==> src/rtl/fetch_pkg.sv <==
// Shared constants for the instruction fetch front end: instruction size,
// default reset PC and the mask that word-aligns redirect targets.
package fetch_pkg;

  localparam int unsigned INSTR_BYTES      = 4;
  localparam logic [63:0] DEFAULT_RESET_PC = '0;
  localparam logic [63:0] PC_ALIGN_MASK    = ~64'(INSTR_BYTES - 1);

endpackage

==> src/rtl/fetch_fifo.sv <==
// Circular prefetch buffer: DEPTH entries of W bits, synchronous flush,
// asynchronous active-low reset of pointers and occupancy.
module fetch_fifo #(
  parameter int unsigned W     = 96,
  parameter int unsigned DEPTH = 4
) (
  input  logic                       clk,
  input  logic                       rst_n,
  input  logic                       flush,
  input  logic                       push,
  input  logic                       pop,
  input  logic [W-1:0]               din,
  output logic [W-1:0]               dout,
  output logic [$clog2(DEPTH):0]     count
);

  localparam int unsigned AW = $clog2(DEPTH);

  logic [W-1:0]  mem [DEPTH];
  logic [AW-1:0] head_ptr;
  logic [AW-1:0] tail_ptr;

  always_ff @(posedge clk or negedge rst_n) begin
    if (!rst_n) begin
      head_ptr <= '0;
      tail_ptr <= '0;
      count    <= '0;
    end else if (flush) begin
      head_ptr <= '0;
      tail_ptr <= '0;
      count    <= '0;
    end else begin
      if (push) tail_ptr <= tail_ptr + 1'b1;
      if (pop)  head_ptr <= head_ptr + 1'b1;
      case ({push, pop})
        2'b10:   count <= count + 1'b1;
        2'b01:   count <= count - 1'b1;
        default: count <= count;
      endcase
    end
  end

  // Storage needs no reset: occupancy alone decides which entries are live.
  always_ff @(posedge clk) begin
    if (push) mem[tail_ptr] <= din;
  end

  assign dout = mem[head_ptr];

endmodule

==> src/rtl/fetch_queue.sv <==
// Fetch stage: PC register plus a prefetch queue of {pc, instruction} pairs
// feeding decode; a redirect flushes the queue and reloads the PC.
module fetch_queue
  import fetch_pkg::*;
#(
  parameter int unsigned N        = 64,
  parameter int unsigned IW       = 32,
  parameter int unsigned DEPTH    = 4,
  parameter logic [N-1:0] RESET_PC = N'(DEFAULT_RESET_PC)
) (
  input  logic                     clk,
  input  logic                     reset,
  input  logic                     PCSrc_F,
  input  logic [N-1:0]             PCbranch_F,
  output logic [N-1:0]             imem_addr_F,
  input  logic [IW-1:0]            imem_data_F,
  output logic                     out_valid,
  input  logic                     out_ready,
  output logic [N-1:0]             out_pc,
  output logic [IW-1:0]            out_instr,
  output logic [$clog2(DEPTH):0]   count
);

  localparam int unsigned CW = $clog2(DEPTH) + 1;

  logic [N-1:0]    pc;
  logic [N+IW-1:0] head;
  logic            full;
  logic            push;
  logic            pop;

  assign full      = (count == CW'(DEPTH));
  assign out_valid = (count != '0);
  assign pop       = out_valid && out_ready && !PCSrc_F;
  // A pop frees a slot in the same edge, so a full queue can still accept.
  assign push      = !PCSrc_F && (!full || pop);

  always_ff @(posedge clk or negedge reset) begin
    if (!reset)        pc <= RESET_PC;
    else if (PCSrc_F)  pc <= PCbranch_F & PC_ALIGN_MASK[N-1:0];
    else if (push)     pc <= pc + N'(INSTR_BYTES);
  end

  assign imem_addr_F = pc;

  fetch_fifo #(
    .W     (N + IW),
    .DEPTH (DEPTH)
  ) u_fifo (
    .clk   (clk),
    .rst_n (reset),
    .flush (PCSrc_F),
    .push  (push),
    .pop   (pop),
    .din   ({imem_addr_F, imem_data_F}),
    .dout  (head),
    .count (count)
  );

  assign out_pc    = head[N+IW-1:IW];
  assign out_instr = head[IW-1:0];

endmodule
==> config.mk <==
export PLATFORM = ihp-sg13g2
export DESIGN_NAME = fetch_queue
export DESIGN_NICKNAME = d
export VERILOG_FILES = /design/src/rtl/fetch_pkg.sv /design/src/rtl/fetch_fifo.sv /design/src/rtl/fetch_queue.sv
export SDC_FILE = /design/constraint.sdc
export NUM_CORES = 1
export LEC_CHECK = 0
export BUFFER_PORTS_ARGS = -buffer_cell sg13g2_buf_2
export CORE_UTILIZATION = 63
export CTS_CLUSTER_SIZE = 5
export DETAILED_ROUTE_END_ITERATION = 10
export HOLD_SLACK_MARGIN = 0.02
export PLACE_DENSITY = 0.9
export SYNTH_ARGS = -nofsm -noshare
export SYNTH_HDL_FRONTEND = slang
export SYNTH_SLANG_ARGS = --single-unit
==> constraint.sdc <==
create_clock -name clk -period 2.9 [get_ports clk]
set_input_delay 0.435 -clock clk [delete_from_list [all_inputs] [get_ports clk]]
set_output_delay 0.435 -clock clk [all_outputs]
set_load 0.01 [all_outputs]
==> results of run 1 <==
[synthesized netlist by cell type, types with 4 or more instances]
cell type  instances
o21ai_1           76
xnor2_1           22
and2_1             7
buf_1             66
buf_4             16
and3_1             5
dfrbpq_1         445
mux4_1            94
buf_2             31
nor2_1            15
nor4_2             4
inv_1              7
nand3_1           21
nand4_1           25
nand2_1           95
and4_1             9
buf_8             57
xor2_1            46
nor3_1             6
mux2_1           366
[metrics by stage]
stage / hold WS, ps / worst slack (ps) / total power (uW)
2_1_floorplan: 262 / 1370 / 13200
3_3_place_gp: 272 / 815 / 14000
3_5_place_dp: 278 / 756 / 14200
4_1_cts: 147 / 528 / 22100
5_1_grt: 157 / 457 / 22700
6_report: 198 / 587 / 22100
[per-layer routing]
metal	routed length [um]	GRT usage	vias to the layer above
Metal5	0	0	-
Metal4	1680	0.00336	0
Metal3	30800	0.179	267
Metal2	42900	0.322	6357
Metal1	-	-	6708
[kinds of logic after synthesis]
| kind of cell | synth area share |
|---|---|
| multiplexers | 0.268 |
| XOR/XNOR | 0.0259 |
| buffers and inverters | 0.0659 |
| other | 0.000381 |
| AO/OA/AOI/OAI | 0.0190 |
| AND/OR/NAND/NOR | 0.0479 |
| flip-flops | 0.572 |
[tightest hold or removal path: cells and delay by family]
kind,cells,cell delay [ps]
AO/OA/AOI/OAI,1,40
buffers and inverters,1,60
AND/OR/NAND/NOR,1,40
[state kept, by name, indices dropped and copies added, names as in the netlist]
register         count
u_fifo.mem         376
u_fifo.head_ptr      2
u_fifo.tail_ptr      2
u_fifo.count         3
imem_addr_F         62
[path summary, 6_finish.rpt]
check	from	to	slack (ps)	cells after the start
max	u_fifo.head_ptr[1]$_DFFE_PN0P_	out_instr[21]	590	5
min	PCbranch_F[7]	imem_addr_F[7]$_DFFE_PN0P_	200	3
max reg2reg	imem_addr_F[24]$_DFFE_PN0P_	imem_addr_F[59]$_DFFE_PN0P_	770	6
min reg2reg	u_fifo.mem[3][92]$_DFFE_PP_	u_fifo.mem[3][92]$_DFFE_PP_	280	2
max in group asynchronous	reset	u_fifo.head_ptr[0]$_DFFE_PN0P_	1900	4
min in group asynchronous	reset	imem_addr_F[48]$_DFFE_PN0P_	240	1
[power breakdown]
part	switching (uW)	internal (uW)	total (uW)
clock	2230	5610	7840
sequential	770	10700	11500
combinational	1120	1690	2810
total	4130	18000	22100
[layout make-up]
cell class	instances	share of cell area
multi-input combinational	809	0.293
tie	380	0.0587
inverter	7	0.000811
timing repair buffer	422	0.0752
clock buffer	113	0.109
sequential	445	0.464
==> results.json, run 1 <==
{
  "overflow": 0,
  "synth_top_area_share": 0.572,
  "final_cells": 2176,
  "ys_seq_area_frac": 0.572,
  "synth_flop_cell": "dfrbpq_1",
  "layout.nets": 2271,
  "ant_nets": 0,
  "status": "finished with violations",
  "gp_congestion": 0.563,
  "power.density_nw_per_um2": 471,
  "regArea_sq_um": 21800,
  "tapCellCount": 0,
  "critPathMaxFanout": 7,
  "syn_area_per_cell_sq_um": 26.5,
  "max_cap_viol_count": 0,
  "finClkSkew_ps": 7.64,
  "clkLatencyLatePin_ps": 400,
  "cts-htree-levels": 4,
  "clkSinkCount": 445,
  "ys_seq_elements": 445,
  "critPathTopFamily": "buffers and inverters",
  "p_leak_uw": 1.22,
  "min_path_type": "in -> reg",
  "die_y_um": 281,
  "dr.pass1.iters": 4,
  "ir_drop_v": 0.0108,
  "synth_cell_type_count": 33,
  "grt_pass1_wl_mm": 113,
  "setup_viol": 0,
  "ioPinCount": 264,
  "grt_max_degree": 17,
  "viasPerCell": 6.13,
  "max_freq_mhz": 432,
  "synth_top_area_cell": "dfrbpq_1",
  "path_cells": "buf_1, buf_1, buf_1, mux4_1, buf_2",
  "cp_common_cell": "buf_1",
  "worst_slew_pin_slew_ps": 584,
  "post-route-min-period_ps": 2310,
  "final_cell_mix": "dfrbpq_1 (445), tiehi (376), mux2_1 (366)",
  "yosys_warnings": 1,
  "finalCritPeriodShare": 0.798,
  "postCtsSetupRepairBufs": 0,
  "fillCellCount": 1933,
  "tns_ps": 0,
  "stdcell_area_sq_um": 47000,
  "die_w_um": 281,
  "multi_input_area_sq_um": 13800,
  "wl_per_cell_um": 34.7,
  "synth_area_sq_um": 38100,
  "drt-initial-drc-count": 852,
  "worstPathRequired_ps": 2470,
  "vias": 13300,
  "place_inst": 2063,
  "routed_wl_mm": 75.4,
  "start_kind": "flip-flop",
  "slowest_stage": "dfrbpq_1",
  "max_stage_delay_ps": 320,
  "worstSetupPathType": "reg -> out",
  "max-clock-path-buffers": 3,
  "postSynthCellCount": 1436,
  "clk_pin_slew_ps": 20,
  "initial_utilization": 0.642,
  "fin_util": 0.792,
  "violations": "max-fanout violations",
  "ctsHoldBuffers": 0,
  "drv_fanout": 1,
  "coreArea_sq_um": 59300,
  "grt_antenna_before_repair": 0,
  "io_buffers": 257,
  "postPlaceCellArea_sq_um": 41900,
  "grtUsageTotal": 0.122,
  "synthToLayoutAreaGrowth_pct": 23.4,
  "slew_headroom": 0.767,
  "ctsResizeCount": 0,
  "rsz0062_at_grt": "false",
  "core.rowCount": 64,
  "first_global_vias": 14500,
  "cp-end-kind": "primary output",
  "fp.dieArea_sq_um": 78900,
  "drv_slew": 0,
  "cts_made_buffers": 106,
  "drc": 0,
  "synthTopCellsByArea": "dfrbpq_1 (57%), mux2_1 (17%), mux4_1 (9.4%)",
  "final_common_cell": "dfrbpq_1",
  "finalHoldViolations": 0,
  "hpwl_mm": 53.6,
  "cts_tree": "built",
  "cp.arrival_ps": 1880,
  "drive_gt1_frac": 0.175,
  "cp.buffers_inverters": 4,
  "n_antenna_cell": 0,
  "cts_root_buf": "buf_8"
}
(Power assumes the default switching activity.)
==> inputs of run 2 (changes only) <==
- ABC_AREA: default -> 1
- CORE_UTILIZATION: 63 -> 58
- PLACE_DENSITY: 0.9 -> 0.84
- clock period: 2.9 -> 2.25 ns (I/O delays scaled with it)
==> results.json, run 2 <==
{
  "synth_area_sq_um": 38100,
  "cts_tree": "built",
  "switching_share": 0.211,
  "regMostFlops": "u_fifo.mem",
  "violations": "max-fanout violations, negative setup slack",
  "cp-end-kind": "flip-flop",
  "fp.dieArea_sq_um": 84800,
  "grt_pass1_wl_mm": 153,
  "io_buffers": 257,
  "final_cell_mix": "nand2_1 (633), dfrbpq_1 (440), o21ai_1 (439)",
  "synth_compound_area_frac": 0.194,
  "grt_max_degree": 17,
  "postPlaceCellArea_sq_um": 44100,
  "wl_per_cell_um": 30.3,
  "ioPinCount": 264,
  "worstSetupPathType": "reg -> reg",
  "synth_cell_type_count": 28,
  "ys_seq_elements": 445,
  "synth-simple-area-share": 0.158,
  "synth_xor_area_frac": 0.0130,
  "synth_commonest_cells": "nand2_1 (642), dfrbpq_1 (445), o21ai_1 (439)",
  "rsz0062_at_grt": "true",
  "drt-initial-drc-count": 1988,
  "postSynthCellCount": 2398,
  "yosys.cell_count.top_type": "nand2_1",
  "viasPerCell": 6.41,
  "overflow": 0,
  "power_frac_comb": 0.117,
  "p_leak_uw": 1.33,
  "clkSinkCount": 445,
  "tapCellCount": 0,
  "finClkSkew_ps": 12.8,
  "final_common_cell": "nand2_1",
  "ir_drop_v": 0.0136,
  "drv_slew": 0,
  "largest_reg_flops": 376,
  "ant_nets": 0,
  "die_w_um": 291,
  "layout.nets": 3458,
  "setup_viol": 29,
  "status": "finished with violations",
  "switchingPower_uw": 5790,
  "synth_flop_cell": "dfrbpq_1",
  "p_clk_frac": 0.374,
  "synth_comb_area_leader": "compound AO/OA/AOI/OAI gates",
  "synthMuxAreaShare": 0,
  "cts-htree-levels": 4,
  "core.rowCount": 67,
  "syn_area_per_cell_sq_um": 15.9,
  "clk_pin_slew_ps": 30,
  "die_y_um": 291,
  "finalHoldViolations": 0,
  "max-clock-path-buffers": 3,
  "start_kind": "flip-flop",
  "post-route-min-period_ps": 2750,
  "synthTopCellsByArea": "dfrbpq_1 (57%), nand2_1 (12%), o21ai_1 (10%)",
  "power.density_nw_per_um2": 546,
  "max_cap_viol_count": 0,
  "drv_fanout": 1,
  "drc": 0,
  "worstPathRequired_ps": 2530,
  "coreArea_sq_um": 64800,
  "max_freq_mhz": 363,
  "slew_headroom": 0.859,
  "min_path_type": "in -> reg",
  "synth_top_area_cell": "dfrbpq_1",
  "grtUsageTotal": 0.154,
  "dp_slack_ps": -227,
  "cts_made_buffers": 106,
  "p_int_uw": 21600,
  "synthToLayoutAreaGrowth_pct": 32.0,
  "yosys_warnings": 1,
  "initial_utilization": 0.588,
  "critPathMaxFanout": 4,
  "drive_gt1_frac": 0.143,
  "ys_seq_area_frac": 0.573,
  "cp.arrival_ps": 3040,
  "dr.pass1.iters": 7,
  "grt_antenna_before_repair": 0,
  "n_antenna_cell": 0,
  "routed_wl_mm": 102,
  "stdcell_area_sq_um": 50300,
  "fin_ws_ps": -505,
  "p_seq_frac": 0.509,
  "gp_congestion": 0.558,
  "synth_top_area_share": 0.573,
  "hpwl_mm": 69.0,
  "first_global_vias": 20800,
  "finalCritPeriodShare": 1.22,
  "clkLatencyLatePin_ps": 410,
  "vias": 21600,
  "cts_root_buf": "buf_8",
  "worst_slew_pin_slew_ps": 355
}
==> run 2: worst paths after layout <==
check | from | to | slack [ps] | cells after the start
hold / removal | PCbranch_F[43] | imem_addr_F[43]$_DFFE_PN0P_ | 130 | 3
max in group asynchronous | reset | imem_addr_F[3]$_DFFE_PN0P_ | 1370 | 3
hold reg to reg | u_fifo.mem[1][38]$_DFFE_PP_ | u_fifo.mem[1][38]$_DFFE_PP_ | 290 | 2
setup reg to reg | imem_addr_F[2]$_DFFE_PN0P_ | imem_addr_F[59]$_DFFE_PN0P_ | -500 | 20
setup / recovery | imem_addr_F[2]$_DFFE_PN0P_ | imem_addr_F[59]$_DFFE_PN0P_ | -500 | 20
min in group asynchronous | reset | imem_addr_F[27]$_DFFE_PN0P_ | 150 | 1
==> run 2: kinds of logic after synthesis <==
group,Yosys count
other,2
AO/OA/AOI/OAI,786
buffers and inverters,351
flip-flops,445
AND/OR/NAND/NOR,780
XOR/XNOR,34
==> run 2: layout make-up <==
type / count / area (sq um)
multi-input combinational: 1600 / 14000
tie: 380 / 2760
timing repair buffer: 689 / 5760
fill: 2506 / 14500
clock buffer: 117 / 5130
inverter: 136 / 755
sequential: 445 / 21800
==> run 2: power by group through the flow <==
stage	Clock, uW	Combinational, uW	Sequential, uW
6_report	10200	3210	14000
5_1_grt	10600	3550	14100
4_1_cts	10100	3120	13900
3_5_place_dp	0	2990	13900
3_3_place_gp	0	2850	13900
2_1_floorplan	0	1850	13700
==> run 2: critical path: stages (launching register included) <==
cell and delay, ps:
dfrbpq_2 200, nand2_2 70, nor3_2 110, nand4_1 190
nor3_2 210, nand4_1 140, buf_2 120, nor3_2 110
nand4_1 150, buf_4 130, nor3_2 130, nand4_1 180
buf_2 130, nor3_2 110, nand3_1 130, buf_4 120
nor3_1 110, nand3_1 120, nand2_2 60, nand2_2 40
nand3_1 40
==> run 2: per-layer routing <==
| layer | up-vias | routed length, um | track usage |
|---|---|---|---|
| Metal1 | 9979 | - | - |
| Metal2 | 10100 | 49600 | 0.396 |
| Metal3 | 1486 | 40600 | 0.215 |
| Metal4 | 26 | 11700 | 0.0275 |
| Metal5 | - | 103 | 0 |
==> run 2: repair_timing <==
action                                  4_1_cts  5_1_grt
pin swaps                                    16       35
hold buffers                                  0        0
gates resized for setup                      21       38
endpoints found under the setup margin       24       81
setup buffers                               178       29
==> run 2: through the flow <==
| step | utilization | setup TNS (ps) | hold WS (ps) | std cells | total power [uW] |
|---|---|---|---|---|---|
| 2_1_floorplan | - | 0 | 268 | 2776 | 15600 |
| 3_3_place_gp | 0.681 | -659 | 277 | 3148 | 16700 |
| 3_5_place_dp | 0.681 | -2560 | 281 | 3149 | 16900 |
| 4_1_cts | 0.781 | -4820 | 91.0 | 3441 | 27200 |
| 5_1_grt | 0.776 | -14420 | 88.0 | 3367 | 28200 |
| 6_report | 0.776 | -8720 | 127 | 3367 | 27400 |
==> inputs of run 3 (changes only) <==
- CORE_UTILIZATION: 58 -> 29
- PLACE_DENSITY: 0.84 -> 0.48
==> results.json, run 3 (synthesis results as in run 2) <==
{
  "setup_viol": 23,
  "core.rowCount": 95,
  "finalHoldViolations": 0,
  "fp.dieArea_sq_um": 158000,
  "drv_fanout": 1,
  "fillCellCount": 8278,
  "post-route-min-period_ps": 2580,
  "final_cell_mix": "nand2_1 (637), dfrbpq_1 (441), o21ai_1 (439)",
  "worst_slew_pin_slew_ps": 388,
  "min_path_type": "in -> reg",
  "initial_utilization": 0.293,
  "drive_gt1_frac": 0.142,
  "ir_drop_v": 0.0131,
  "n_antenna_cell": 0,
  "coreArea_sq_um": 130000,
  "power.density_nw_per_um2": 543,
  "fin_ws_ps": -331,
  "max-clock-path-buffers": 3,
  "gp_congestion": 0.566,
  "die_w_um": 397,
  "drc": 0,
  "ioPinCount": 264,
  "synthToLayoutAreaGrowth_pct": 32.0,
  "die_y_um": 397,
  "tapCellCount": 0,
  "layout.nets": 3445,
  "critPathMaxFanout": 4,
  "cp-end-kind": "flip-flop",
  "io_buffers": 257,
  "cp.arrival_ps": 2800,
  "cts_tree": "built",
  "ant_nets": 0,
  "finalCritPeriodShare": 1.15,
  "fin_util": 0.387,
  "final_common_cell": "nand2_1",
  "slew_headroom": 0.845,
  "drt-initial-drc-count": 815,
  "grtUsageTotal": 0.0827,
  "switchingPower_uw": 5590,
  "p_leak_uw": 5.27,
  "clkSinkCount": 445,
  "drv_slew": 0,
  "cts-htree-levels": 4,
  "grt_antenna_before_repair": 0,
  "dr.pass1.iters": 4,
  "p_clk_frac": 0.378,
  "worstSetupPathType": "reg -> reg",
  "hpwl_mm": 79.6,
  "first_global_vias": 20000,
  "power_frac_comb": 0.114,
  "hold_slack_ps": 188,
  "rsz0062_at_grt": "true",
  "regMostFlops": "u_fifo.mem",
  "switching_share": 0.205,
  "clkLatencyLatePin_ps": 350,
  "worstPathRequired_ps": 2470,
  "finClkSkew_ps": 19.2,
  "max_cap_viol_count": 0,
  "clk_pin_slew_ps": 20,
  "wl_per_cell_um": 30.2,
  "largest_reg_flops": 376,
  "grt_max_degree": 17,
  "dp_slack_ps": -286,
  "routed_wl_mm": 101,
  "vias": 18800,
  "grt_pass1_wl_mm": 150,
  "overflow": 0,
  "max_freq_mhz": 388,
  "p_seq_frac": 0.508,
  "cts_made_buffers": 106,
  "ctsHoldBuffers": 0,
  "cts_root_buf": "buf_16",
  "violations": "max-fanout violations, negative setup slack",
  "status": "finished with violations",
  "start_kind": "flip-flop",
  "viasPerCell": 5.61,
  "p_int_uw": 21700,
  "power_uw": 27300
}
==> run 3: cell count changes in the layout (fill, tap and decap cells not counted), moves of 2 or more <==
cell,delta
nand2_2,-4
nor2_2,-2
inv_1,+2
nand2_1,+4
inv_2,-2
buf_1,-19
buf_4,+5
nor2_1,+2
buf_16,+2
==> run 3: power by group through the flow <==
stage	logic [uW]	registers (uW)	clock network [uW]
2_1_floorplan	1850	13700	0
3_3_place_gp	3090	13900	0
3_5_place_dp	3140	13900	0
4_1_cts	3160	13900	10400
5_1_grt	3560	14000	10800
6_report	3110	13900	10300
==> run 3: metrics by stage <==
stage,area (sq um),setup TNS [ps],std cells
after floorplan,40800,0,2776
after detailed placement,44500,-3370,3188
after global placement,44500,-2200,3186
after global routing,50200,-11830,3355
final,50200,-4640,3355
after CTS,50300,-3260,3374
==> run 3: per-layer routing <==
metal	wire length, um	GRT usage	vias to the layer above
Metal2	49900	0.182	8613
Metal3	50100	0.150	225
Metal1	-	-	9979
Metal4	1100	0.000530	4
Metal5	177	0.000515	-
==> run 3: timing repair <==
action                                  4_1_cts  5_1_grt
cloned                                        0        0
setup buffers                                70       13
pin swaps                                     6       23
endpoints found under the setup margin       19       64
resized for setup                            15       25
endpoints found under the hold margin         0        0
==> run 3: area by class of cell <==
| class | instances | area [sq um] | share of cell area |
|---|---|---|---|
| clock buffers | 118 | 5160 | 0.103 |
| repair buffers | 676 | 5760 | 0.115 |
| multi-input cells | 1600 | 14000 | 0.279 |
| inverters | 136 | 751 | 0.0150 |
| tie cells | 380 | 2760 | 0.0549 |
| flip-flops and latches | 445 | 21800 | 0.434 |
==> run 3: path summary, 6_finish.rpt <==
kind                       cells after the start                          end  slack, ps                        start
hold / removal                                 3  imem_addr_F[38]$_DFFE_PN0P_        190               PCbranch_F[38]
max in group asynchronous                      3  imem_addr_F[52]$_DFFE_PN0P_       1420                        reset
setup reg to reg                              19  imem_addr_F[59]$_DFFE_PN0P_       -330   imem_addr_F[2]$_DFFE_PN0P_
min in group asynchronous                      1  imem_addr_F[46]$_DFFE_PN0P_        230                        reset
hold reg to reg                                2  u_fifo.mem[0][82]$_DFFE_PP_        280  u_fifo.mem[0][82]$_DFFE_PP_
setup / recovery                              19  imem_addr_F[59]$_DFFE_PN0P_       -330   imem_addr_F[2]$_DFFE_PN0P_
==> run 3: critical path, stage by stage (launching register included) <==
cell and delay (ps):
dfrbpq_2 180, nand2_2 60, nor3_2 130, nand4_1 200, nor3_2 180, nand4_1 180
nor3_2 170, nand4_1 230, nor3_2 130, nand4_1 140, buf_2 120, nor3_2 110
nand3_1 120, buf_4 120, buf_8 70, nor3_2 80, nand3_1 90, nand2_1 50
nand2_1 50, nand3_1 30
